[src/rtl/rst_seq_ctrl_if.sv]
// Handshake bundle between the reset sequencer and the clock generator, repair engine and core.
// master = sequencer side, slave = environment side.
interface rst_seq_ctrl_if;
  logic       warm_rst_req_i;
  logic       clk_stable_i;
  logic       mem_repair_done_i;
  logic       prstn_o;
  logic       start_clk_o;
  logic       srstn_o;
  logic       mem_repair_req_o;
  logic       mem_repair_done_o;
  logic       run_stall_o;
  logic       seq_err_o;
  logic [2:0] state_o;

  modport master (
    input  warm_rst_req_i, clk_stable_i, mem_repair_done_i,
    output prstn_o, start_clk_o, srstn_o, mem_repair_req_o,
    output mem_repair_done_o, run_stall_o, seq_err_o, state_o
  );

  modport slave (
    output warm_rst_req_i, clk_stable_i, mem_repair_done_i,
    input  prstn_o, start_clk_o, srstn_o, mem_repair_req_o,
    input  mem_repair_done_o, run_stall_o, seq_err_o, state_o
  );
endinterface

[src/rtl/rst_seq_ctrl.sv]
// Power-up / warm-reset sequencer: POR, clock start, system reset, memory repair, stall release.
// Optional repair timeout with error state enabled by defining RST_SEQ_REPAIR_TIMEOUT_EN.
module rst_seq_ctrl #(
  parameter int DELAY_CLOCKS   = 100,
  parameter int TIMEOUT_CLOCKS = 4096
) (
  input logic            clk_i,
  input logic            rst_i,
  rst_seq_ctrl_if.master bus
);

  typedef enum logic [2:0] {
    S_POR   = 3'd0,
    S_CLK   = 3'd1,
    S_SYS   = 3'd2,
    S_REP   = 3'd3,
    S_STALL = 3'd4,
    S_RUN   = 3'd5,
    S_WARM  = 3'd6,
    S_ERR   = 3'd7
  } state_t;

`ifdef RST_SEQ_REPAIR_TIMEOUT_EN
  localparam int LIMIT = (DELAY_CLOCKS > TIMEOUT_CLOCKS) ? DELAY_CLOCKS : TIMEOUT_CLOCKS;
`else
  localparam int LIMIT = DELAY_CLOCKS;
`endif
  localparam int CNT_W = $clog2(LIMIT) + 1;
  localparam logic [CNT_W-1:0] DLY_LAST = CNT_W'(DELAY_CLOCKS - 1);
  localparam logic [CNT_W-1:0] CNT_SAT  = '1;
`ifdef RST_SEQ_REPAIR_TIMEOUT_EN
  localparam logic [CNT_W-1:0] TO_LAST  = CNT_W'(TIMEOUT_CLOCKS - 1);
`endif

  if (DELAY_CLOCKS < 1 || DELAY_CLOCKS > 65535 || TIMEOUT_CLOCKS < 1) begin : g_badParams
    $error("rst_seq_ctrl: DELAY_CLOCKS or TIMEOUT_CLOCKS out of range");
  end

  state_t           r_state, w_state;
  logic [CNT_W-1:0] r_cnt, w_cnt, w_cntInc;
  logic             r_porArm, w_porArm;
  logic             r_prstn, w_prstn;
  logic             r_startClk, w_startClk;
  logic             r_srstn, w_srstn;
  logic             r_repReq, w_repReq;
  logic             r_repDone, w_repDone;
  logic             r_stall, w_stall;
`ifdef RST_SEQ_REPAIR_TIMEOUT_EN
  logic             r_err, w_err;
`endif

  always_comb begin
    w_state    = r_state;
    w_cnt      = r_cnt;
    w_cntInc   = (r_cnt == CNT_SAT) ? r_cnt : r_cnt + 1'b1;
    w_porArm   = 1'b1;
    w_prstn    = r_prstn;
    w_startClk = r_startClk;
    w_srstn    = r_srstn;
    w_repReq   = r_repReq;
    w_repDone  = r_repDone;
    w_stall    = r_stall;
`ifdef RST_SEQ_REPAIR_TIMEOUT_EN
    w_err      = r_err;
`endif

    case (r_state)
      // The reset-release edge only arms the POR timer, so prstn rises DELAY_CLOCKS edges after it.
      S_POR: begin
        if (r_porArm) begin
          if (r_cnt == DLY_LAST) begin
            w_prstn    = 1'b1;
            w_startClk = 1'b1;
            w_state    = S_CLK;
          end else begin
            w_cnt = w_cntInc;
          end
        end
      end
      S_CLK: begin
        if (!bus.clk_stable_i) begin
          w_cnt = '0;
        end else if (r_cnt == DLY_LAST) begin
          w_state = S_SYS;
        end else begin
          w_cnt = w_cntInc;
        end
      end
      S_SYS: begin
        if (r_cnt == DLY_LAST) begin
          w_srstn  = 1'b1;
          w_repReq = 1'b1;
          w_state  = S_REP;
        end else begin
          w_cnt = w_cntInc;
        end
      end
      S_REP: begin
        if (bus.mem_repair_done_i) begin
          w_repReq  = 1'b0;
          w_repDone = 1'b1;
          w_state   = S_STALL;
        end
`ifdef RST_SEQ_REPAIR_TIMEOUT_EN
        else if (r_cnt == TO_LAST) begin
          w_repReq = 1'b0;
          w_srstn  = 1'b0;
          w_stall  = 1'b1;
          w_err    = 1'b1;
          w_state  = S_ERR;
        end else begin
          w_cnt = w_cntInc;
        end
`endif
      end
      S_STALL: begin
        if (r_cnt == DLY_LAST) begin
          w_stall = 1'b0;
          w_state = S_RUN;
        end else begin
          w_cnt = w_cntInc;
        end
      end
      S_RUN: begin
        if (bus.warm_rst_req_i) begin
          w_srstn = 1'b0;
          w_stall = 1'b1;
          w_state = S_WARM;
        end
      end
      S_WARM: begin
        if (r_cnt == DLY_LAST) begin
          w_state = S_SYS;
        end else begin
          w_cnt = w_cntInc;
        end
      end
      S_ERR: begin
        if (bus.warm_rst_req_i) begin
`ifdef RST_SEQ_REPAIR_TIMEOUT_EN
          w_err = 1'b0;
`endif
          w_state = S_WARM;
        end
      end
      default: w_state = S_POR;
    endcase

    if (w_state != r_state) begin
      w_cnt = '0;
    end
  end

  always_ff @(posedge clk_i) begin
    if (rst_i) begin
      r_state    <= S_POR;
      r_cnt      <= '0;
      r_porArm   <= 1'b0;
      r_prstn    <= 1'b0;
      r_startClk <= 1'b0;
      r_srstn    <= 1'b0;
      r_repReq   <= 1'b0;
      r_repDone  <= 1'b0;
      r_stall    <= 1'b1;
`ifdef RST_SEQ_REPAIR_TIMEOUT_EN
      r_err      <= 1'b0;
`endif
    end else begin
      r_state    <= w_state;
      r_cnt      <= w_cnt;
      r_porArm   <= w_porArm;
      r_prstn    <= w_prstn;
      r_startClk <= w_startClk;
      r_srstn    <= w_srstn;
      r_repReq   <= w_repReq;
      r_repDone  <= w_repDone;
      r_stall    <= w_stall;
`ifdef RST_SEQ_REPAIR_TIMEOUT_EN
      r_err      <= w_err;
`endif
    end
  end

  assign bus.prstn_o           = r_prstn;
  assign bus.start_clk_o       = r_startClk;
  assign bus.srstn_o           = r_srstn;
  assign bus.mem_repair_req_o  = r_repReq;
  assign bus.mem_repair_done_o = r_repDone;
  assign bus.run_stall_o       = r_stall;
  assign bus.state_o           = r_state;
`ifdef RST_SEQ_REPAIR_TIMEOUT_EN
  assign bus.seq_err_o         = r_err;
`else
  assign bus.seq_err_o         = 1'b0;
`endif

endmodule

[src/flat_wrapper.sv]
// flat-port wrapper written by rule: the top's interface ports become plain ports
module rst_seq_ctrl_flat 
#(
  parameter int DELAY_CLOCKS   = 100,
  parameter int TIMEOUT_CLOCKS = 4096
)
  (clk_i, rst_i, bus_warm_rst_req_i, bus_clk_stable_i, bus_mem_repair_done_i, bus_prstn_o, bus_start_clk_o, bus_srstn_o, bus_mem_repair_req_o, bus_mem_repair_done_o, bus_run_stall_o, bus_seq_err_o, bus_state_o);
  rst_seq_ctrl_if bus_i ();
  input logic clk_i;
  input logic rst_i;
  input wire logic [$bits(bus_i.warm_rst_req_i)-1:0] bus_warm_rst_req_i;
  input wire logic [$bits(bus_i.clk_stable_i)-1:0] bus_clk_stable_i;
  input wire logic [$bits(bus_i.mem_repair_done_i)-1:0] bus_mem_repair_done_i;
  output wire logic [$bits(bus_i.prstn_o)-1:0] bus_prstn_o;
  output wire logic [$bits(bus_i.start_clk_o)-1:0] bus_start_clk_o;
  output wire logic [$bits(bus_i.srstn_o)-1:0] bus_srstn_o;
  output wire logic [$bits(bus_i.mem_repair_req_o)-1:0] bus_mem_repair_req_o;
  output wire logic [$bits(bus_i.mem_repair_done_o)-1:0] bus_mem_repair_done_o;
  output wire logic [$bits(bus_i.run_stall_o)-1:0] bus_run_stall_o;
  output wire logic [$bits(bus_i.seq_err_o)-1:0] bus_seq_err_o;
  output wire logic [$bits(bus_i.state_o)-1:0] bus_state_o;
  assign bus_i.warm_rst_req_i = bus_warm_rst_req_i;
  assign bus_i.clk_stable_i = bus_clk_stable_i;
  assign bus_i.mem_repair_done_i = bus_mem_repair_done_i;
  assign bus_prstn_o = bus_i.prstn_o;
  assign bus_start_clk_o = bus_i.start_clk_o;
  assign bus_srstn_o = bus_i.srstn_o;
  assign bus_mem_repair_req_o = bus_i.mem_repair_req_o;
  assign bus_mem_repair_done_o = bus_i.mem_repair_done_o;
  assign bus_run_stall_o = bus_i.run_stall_o;
  assign bus_seq_err_o = bus_i.seq_err_o;
  assign bus_state_o = bus_i.state_o;
  rst_seq_ctrl #(.DELAY_CLOCKS(DELAY_CLOCKS), .TIMEOUT_CLOCKS(TIMEOUT_CLOCKS)) u_core (.clk_i(clk_i), .rst_i(rst_i), .bus(bus_i));
endmodule
[config.mk]
export PLATFORM = ihp-sg13g2
export DESIGN_NAME = rst_seq_ctrl_flat
export DESIGN_NICKNAME = d
export VERILOG_FILES = /design/src/rtl/rst_seq_ctrl_if.sv /design/src/rtl/rst_seq_ctrl.sv /design/src/flat_wrapper.sv
export SDC_FILE = /design/constraint.sdc
export NUM_CORES = 1
export LEC_CHECK = 0
export BUFFER_PORTS_ARGS = -buffer_cell sg13g2_buf_4
export CELL_PAD_IN_SITES_DETAIL_PLACEMENT = 0
export CELL_PAD_IN_SITES_GLOBAL_PLACEMENT = 2
export CORE_UTILIZATION = 33
export CTS_CLUSTER_SIZE = 8
export DETAILED_ROUTE_END_ITERATION = 7
export PLACE_DENSITY = 0.79
export SETUP_SLACK_MARGIN = 0.2
export SYNTH_ARGS = -nofsm -noshare
export SYNTH_HDL_FRONTEND = slang
export SYNTH_SLANG_ARGS = --single-unit
[constraint.sdc]
create_clock -name clk_i -period 1.04 [get_ports clk_i]
set_input_delay 0.208 -clock clk_i [delete_from_list [all_inputs] [get_ports clk_i]]
set_output_delay 0.208 -clock clk_i [all_outputs]
set_load 0.01 [all_outputs]
# Word-level counts from Yosys, hierarchy flattened
# Index checks and enable logic that the tools add are counted.
totals:
  word_cells: 61
  rom_bits: 0
  reg_bits: 17
  latch_bits: 0
  ramBits: 0
  out_inout_bits: 10
  memories: 0
  inputBits: 5
classes:
  order_cmp: 0
  shifts: 0
  mux: 23
  n_eq_ne: 15
  div: 0
  bitwise: 0
  n_addsub: 1
  n_mul: 0
  n_reduce_logical: 14
ops:
  columns: ["cell", "count"]
  rows:
  - ["$mux 8", 4]
  - ["$mux 3", 8]
  - ["$pmux 8 s3", 1]
  - ["$pmux 3 s7", 1]
  - ["$eq 3x3->1 const B", 4]
  - ["$reduce_and 3->1", 4]
  - ["$add 8x1->8 const B", 1]
  - ["$eq 8x7->1 const B", 1]
  - ["$eq 8x8->1 const B", 1]
  - ["$eq 3x2->1 const B", 2]
  - ["$mux 1", 6]
  - ["$ne 2x1->1 const B", 3]
  - ["$pmux 1 s2", 3]
  - ["$reduce_bool 2->1", 3]
  - ["$ne 2x2->1 const B", 2]
  - ["$reduce_and 2->1", 2]
  - ["$reduce_or 2->1", 2]
  - ["$eq 3x1->1 const B", 1]
  - ["$logic_not 3->1", 1]
  - ["$ne 3x3->1", 1]
  - ["$reduce_bool 3->1", 1]
  - ["$reduce_or 3->1", 1]

# Longest topological paths before layout
# Gate-level depths: netlist of run 1.
logic_depth:
  word_depth: 6
  ltp_mapped: 7
  ltp_nobuf: 5

# Worst setup path before layout of run 1
# Ideal clock, no wire load.
synth_timing:
  kind: "register to register"
  startpoint: "reg u_core.r_state[1], in the netlist u_core.bus.state_o[1]"
  endpoint: "reg u_core.r_cnt[6]"
  required_time_ns: 0.905
  t_arrival_ns: 0.889
  n_path_buf: 1
  setup_ns: 0.135
  setup_slack_ns: 0.016
  stages_incl_launch_ff: 7
  period_less_slack_ns: 1.024
  cell_sequence: "dfrbpq_1 > nor2b_2 > a221oi_1 > o21ai_1 > nand3_1 > buf_4 > nor4_2"
synth_between:
  elab_chain_cells: 5
  elab_cells_between_ends: 25
  classes_between: "9 x eq/ne; 10 x mux; 6 x reduce/logical"
synth_rtl:
  columns: ["item", "line", "rtl"]
  rows:
  - ["start, declared", "rst_seq_ctrl.sv:39", "state_t r_state, w_state;"]
  - ["start signal, assigned", "rst_seq_ctrl.sv:169", "r_state <= w_state;"]
  - ["$eq 3x3->1 (tied with other cells)", "rst_seq_ctrl.sv:67", "case (r_state)"]
  - ["$reduce_or 2->1 (no source line) (tied with other cells)", null, null]
  - ["$pmux 3 s7", "rst_seq_ctrl.sv:67", null]
  - ["$ne 3x3->1", "rst_seq_ctrl.sv:149", "if (w_state != r_state) begin"]
  - ["$reduce_or 2->1 (no source line)", null, null]
  - ["end signal, assigned", "rst_seq_ctrl.sv:170", "r_cnt <= w_cnt;"]
  - ["end, declared", "rst_seq_ctrl.sv:40", "logic [CNT_W-1:0] r_cnt, w_cnt, w_cntInc;"]
# Several ways; a longest one is shown, not always the timed one.
# A chain may end at the register's enable or synchronous reset.

# Final worst setup path of run 1
layout_timing:
  startpoint: "reg u_core.r_cnt[7]"
  endpoint: "reg u_core.r_repReq, in the netlist u_core.bus.mem_repair_req_o"
layout_between:
  elab_chain_cells: 3
layout_rtl:
  columns: ["item", "line", "rtl"]
  rows:
  - ["$eq 8x7->1", "rst_seq_ctrl.sv:90", "if (r_cnt == DLY_LAST) begin"]
  - ["$ne 2x1->1 (no source line)", null, null]
  - ["$reduce_and 3->1 (no source line)", null, null]
  - ["end signal, assigned", "rst_seq_ctrl.sv:175", "r_repReq <= w_repReq;"]
  - ["end, declared", "rst_seq_ctrl.sv:45", "logic r_repReq, w_repReq;"]
# No other way between the ends.

==> results of run 1 <==
==> flip-flops by register name (all words and copies together) (netlist names) <==
| signal | cells |
|---|---|
| u_core.r_cnt | 8 |
| u_core.bus.state_o | 3 |
| u_core.bus.mem_repair_done_o | 1 |
| u_core.bus.mem_repair_req_o | 1 |
| u_core.bus.prstn_o | 1 |
| u_core.bus.run_stall_o | 1 |
| u_core.bus.srstn_o | 1 |
| u_core.r_porArm | 1 |
==> power by group through the flow <==
stage | Clock (µW) | Combinational [µW] | Sequential (µW)
after global routing | 408 | 106 | 902
after CTS | 369 | 83.7 | 902
after detailed placement | 0 | 79.6 | 912
after global placement | 0 | 79.5 | 912
after floorplan | 0 | 40.5 | 912
final | 354 | 96.2 | 902
==> metal layers <==
layer / wire length [µm] / GRT usage, % / share of wire (%)
Metal5: 0 / 0 / 0
Metal2: 2160 / 12.8 / 54
Metal4: 79 / 0 / 2.0
Metal3: 1780 / 7.68 / 44
==> per-stage QoR <==
step	setup WS [ns]	cell area [µm²]	util [%]
after floorplan	0.107	2070	-
after detailed placement	-0.0421	2330	42.5
after global placement	-0.0274	2330	42.5
final	-0.0240	2700	49.3
after global routing	-0.0951	2700	49.3
after CTS	0.00785	2560	46.7
==> layout make-up <==
cell class	instances	area, µm²	area share (%)
multi-input combinational	96	1010	37.4
sequential	17	842	31.1
clock buffer	5	72.6	2.68
tie	18	131	4.83
timing repair buffer	48	591	21.9
inverter	7	38.1	1.41
clock inverter	3	16.3	0.604
==> cell families after synthesis <==
| kind of cell | synth area share (%) |
|---|---|
| and+or+nand+nor | 29.0 |
| AOI/OAI and AO/OA | 19.5 |
| DFF | 42.9 |
| buffers and inverters | 7.85 |
| other | 0.748 |
==> cell usage in the layout, fill, tap and decap left out, types with 2 or more instances in the layout <==
cell type,netlist,layout
nand4_1,3,3
and3_1,3,3
nand2_2,0,2
and2_1,6,4
nand3_1,11,11
nor2b_1,2,2
inv_1,7,10
dfrbpq_1,17,12
tiehi,1,17
or2_1,2,2
nor3_2,0,5
a21o_1,3,2
buf_8,2,9
nand2_1,11,9
buf_2,1,5
o21ai_1,5,5
nand2b_1,2,2
a22oi_1,7,7
buf_1,2,22
dfrbpq_2,0,5
nor2_1,6,5
a21oi_2,1,4
and2_2,0,2
nor4_2,3,3
nor2_2,2,3
a21oi_1,21,18
buf_4,3,17
==> how the worst max path moves through the flow <==
stage                                startpoint                     endpoint
after floorplan                 u_core.r_cnt[7]  u_core.bus.mem_repair_req_o
after global placement    u_core.bus.state_o[2]              u_core.r_cnt[7]
after detailed placement  u_core.bus.state_o[2]              u_core.r_cnt[7]
after CTS                       u_core.r_cnt[3]        u_core.bus.state_o[1]
after global routing            u_core.r_cnt[3]              u_core.r_cnt[3]
final                           u_core.r_cnt[7]  u_core.bus.mem_repair_req_o
==> repair_timing <==
action                                  4_1_cts  5_1_grt
pin swaps                                    13        8
endpoints found under the setup margin       15       18
hold buffers                                  0        0
setup buffers                                 9        5
gates resized for setup                      14       18
==> flow_summary.ini, run 1 <==
[logic_synthesis]
yosysMostFrequentCell = a21oi_1
postSynthRegisterBits = 17
yosys_warnings = 1
postSynthCellCount = 130
synth_area_leaders = dfrbpq_1 (43%), a21oi_1 (9.8%), nand3_1 (5.1%)
synth.distinct_cells = 28
synthFlopType = dfrbpq_1
yosysTopAreaCell = dfrbpq_1
synth_top_area_share_pct = 42.9
syn_area_per_cell_um2 = 14.9
synth-seq-area-share_pct = 42.9
synth_commonest_cells = a21oi_1 (21), dfrbpq_1 (17), nand2_1 (11), nand3_1 (11)
synth_area_mm2 = 0.00194

[floorplan]
die_height_um = 112
die_width_um = 112
core_mm2 = 0.00548
initial_utilization_pct = 35.4
tap_cells = 0
rows = 19
die_area_mm2 = 0.0125
ios = 15

[setup_path]
r2r_setup_slack_ns = -0.02
crit_cells = 6
cp_max_fo = 5
r2r-start = u_core.r_cnt[7]
r2r-end = u_core.bus.mem_repair_req_o
startpoint_type = register
path_buf_inv = 1
r2r_cells = 6
arrival_ns = 1.14
critPathMaxStageDelay_ns = 0.25
worstSetupEndpointType = register
cp_top_family = simple AND/OR/NAND/NOR gates
critPathRequiredTime_ns = 1.11
crit_type = register to register
worst_path_max_delay_cell = and4_2
worstPathCellList = nor4_2 > and4_2 > buf_1 > a21oi_1 > o21ai_1 > and2_1

[clock_network]
clk-insertion-delay-late_ns = 0.19
cts_tree = done
cts_root_buf = buf_4
numClockSinks = 17
clk_path_buf_depth = 2
cts-buffers-inserted = 5
clkTransAtPathRegs_ns = 0.04
htree_levels = 2

[place]
hpwl_um = 2950
dp.cells = 172
place.gp.congestion = 0.467
port_buffers = 13

[drt]
wl_per_cell_um = 20.7
drt-pass1-iter-count = 4
drt_iter0_drc = 67
postRouteAntennaNets = 0
routed_wl_um = 4020
route.vias.total = 1104
drc_errors = 0
viasPerCell = 5.69

[final_layout]
drive_above_1_share_pct = 29.9
fin_cells = 194
n_antenna_cell = 0
nNetsFinal = 198
fillers = 340
area_growth_pct = 39.3

[sta]
fmax_mhz = 940
slew-limit-headroom_pct = 92.0
setup_ws_ns = -0.0240
final-setup-viol-count = 5
hold-worst-slack_ns = 0.173
finalSetupTns_ns = -0.0562
fin_crit_sh_pct = 102
fin_crit_ns = 1.06
rsz0062_at_grt = yes
worstMarginPinSlew_ns = 0.202
fin_skew_ns = 0.00556
drv_fanout = 0
final_hold_viol_count = 0
slew_viol_final = 0

[power]
power_uw = 1350
power.share.switching_pct = 16.7
internal_power_uw = 1130
peakVddDrop_mv = 3.86
comb_power_share_pct = 7.1
p_clk_share_pct = 26.2
p_per_area_mw_per_mm2 = 500
p_leak_uw = 0.188
p_switching_uw = 226
sequentialPowerShare_pct = 66.7

[global_routing]
antenna_found_initial = 0
grt_pass1_wl_um = 6750
overflow = 0
grt_max_degree = 9
grt_usage_pct = 4.95
grt_pass1_vias = 1086

[outcome]
violations = negative setup slack
status = finished with violations

[run]
max_cap_viol_count = 0

[min_path]
hold_class = input pin to register
hold-path-cell-count = 2
hold-path-endpoint = u_core.bus.state_o[1]
hp-start = rst_i
Power figures use the tool's default switching activity.
==> inputs of run 2 (changes only) <==
--- a/config.mk
+++ b/config.mk
@@ -11,8 +11,8 @@
 export CORE_UTILIZATION = 33
 export CTS_CLUSTER_SIZE = 8
 export DETAILED_ROUTE_END_ITERATION = 7
-export PLACE_DENSITY = 0.79
-export SETUP_SLACK_MARGIN = 0.2
+export HOLD_SLACK_MARGIN = 0.15
+export PLACE_DENSITY = 0.86
 export SYNTH_ARGS = -nofsm -noshare
 export SYNTH_HDL_FRONTEND = slang
 export SYNTH_SLANG_ARGS = --single-unit
==> run 2 against run 1 <==
The flow now finishes without violations; combinational power down 8.3%; cell count fell by 2.6%; worst setup slack gained 0.026 ns; hold slack got worse by 0.0030 ns; clock power about the same; critical path type unchanged; critical endpoint is now u_core.bus.state_o[0]; highest routed layer unchanged.
==> flow_summary.ini, run 2 (same netlist as run 1, synthesis figures left out) <==
[run]
max_cap_viol_count = 0

[global_routing]
grt_max_degree = 9
overflow = 0
antenna_found_initial = 0
grt_usage_pct = 4.42
grt_pass1_wl_um = 6040
grt_pass1_vias = 1012

[floorplan]
rows = 19
die_width_um = 112
tap_cells = 0
initial_utilization_pct = 35.4
die_height_um = 112
core_mm2 = 0.00548
ios = 15
die_area_mm2 = 0.0125

[setup_path]
r2r_setup_slack_ns = 0.002
r2r_cells = 6
worstSetupEndpointType = register
critPathRequiredTime_ns = 1.10
cp_max_fo = 5
startpoint_type = register
crit_type = register to register
arrival_ns = 1.10

[sta]
drv_fanout = 0
worstMarginPinSlew_ns = 0.171
fin_skew_ns = 0.00589
fin_crit_sh_pct = 99.8
slew_viol_final = 0
fmax_mhz = 963
setup_ws_ns = 0.00182
fin_crit_ns = 1.04
final_hold_viol_count = 0
final-setup-viol-count = 0
rsz0062_at_grt = yes
slew-limit-headroom_pct = 93.2

[power]
p_per_area_mw_per_mm2 = 520
peakVddDrop_mv = 10.6
p_leak_uw = 0.192

[final_layout]
final_common_cell = buf_1
area_growth_pct = 33.3
largest_reg_flops = 8
nNetsFinal = 193
n_antenna_cell = 0
drive_above_1_share_pct = 28.6
fin_cells = 189
regMostFlops = u_core.r_cnt
final_cell_mix = buf_1 (21), buf_4 (18), tiehi (17)

[drt]
wl_per_cell_um = 19.9
drt_iter0_drc = 48
wl_metal2_um = 2090
drc_errors = 0
drt-pass1-iter-count = 4
route.metal4.wl_um = 86
viasPerCell = 5.66
postRouteAntennaNets = 0
highest_layer = Metal4
routed_wl_um = 3770
dr_wl_metal3_um = 1590
route.vias.total = 1070

[clock_network]
htree_levels = 2
clk_path_buf_depth = 2
cts_root_buf = buf_4
cts-buffers-inserted = 5
clkTransAtPathRegs_ns = 0.04
numClockSinks = 17
cts_tree = done
clk-insertion-delay-late_ns = 0.19
hold_buffers = 0

[place]
port_buffers = 13
pre_cts_ws_ns = -0.0287
hpwl_um = 2930
dp.cells = 179
place.gp.congestion = 0.466

[min_path]
hold-path-cell-count = 2
hold_class = input pin to register

[outcome]
status = finished clean
-- run 2: stage by stage --
step | TNS [ns] | power, µW | hold slack, ns | util [%] | instance area, µm²
finish | 0 | 1340 | 0.170 | 47.2 | 2590
global route | -0.435 | 1400 | 0.161 | 47.2 | 2590
CTS | 0 | 1350 | 0.164 | 44.7 | 2450
detailed placement | -0.0541 | 992 | 0.285 | 43.0 | 2360
global placement | -0.00260 | 991 | 0.280 | 43.0 | 2360
floorplan | 0 | 951 | 0.261 | - | 2060
-- run 2: what timing repair did --
action                     in CTS  in global routing
gates resized for setup         3                 25
pin swaps                       3                 17
setup buffers                   0                  2
setup endpoints to repair       9                 15
-- run 2: worst paths after layout --
check	startpoint	end
max reg2reg	u_core.r_cnt[2]	u_core.bus.state_o[0]
min	rst_i	u_core.bus.state_o[2]
min reg2reg	u_core.bus.mem_repair_done_o	u_core.bus.mem_repair_done_o
max	u_core.r_cnt[2]	u_core.bus.state_o[0]
-- run 2: report_power, final --
part / internal (µW) / total (µW) / switching (µW)
clock network: 185 / 355 / 169
registers: 895 / 901 / 6.49
logic: 37.8 / 88.2 / 50.4
total: 1120 / 1340 / 226
-- run 2: per-layer routing --
| metal | vias to the layer above | GRT usage (%) |
|---|---|---|
| Metal1 | 575 | - |
| Metal2 | 473 | 12.2 |
| Metal3 | 22 | 6.26 |
| Metal4 | 0 | 0 |
| Metal5 | - | 0 |
-- run 2: worst max-delay path, cell delays in order (launching register included) --
cell and delay [ns]:
dfrbpq_2 0.19, nor4_2 0.17, and4_2 0.25, buf_8 0.10, nand2_2 0.04, a22oi_1 0.07, a21oi_1 0.09
-- run 2: area by class of cell --
class | instances | area [µm²]
fillers | 343 | 2890
multi-input cells | 96 | 1030
flip-flops and latches | 17 | 838
repair buffers | 43 | 466
tie cells | 18 | 131
clock buffers | 5 | 72.6
inverters | 7 | 38.1
clock inverters | 3 | 16.3
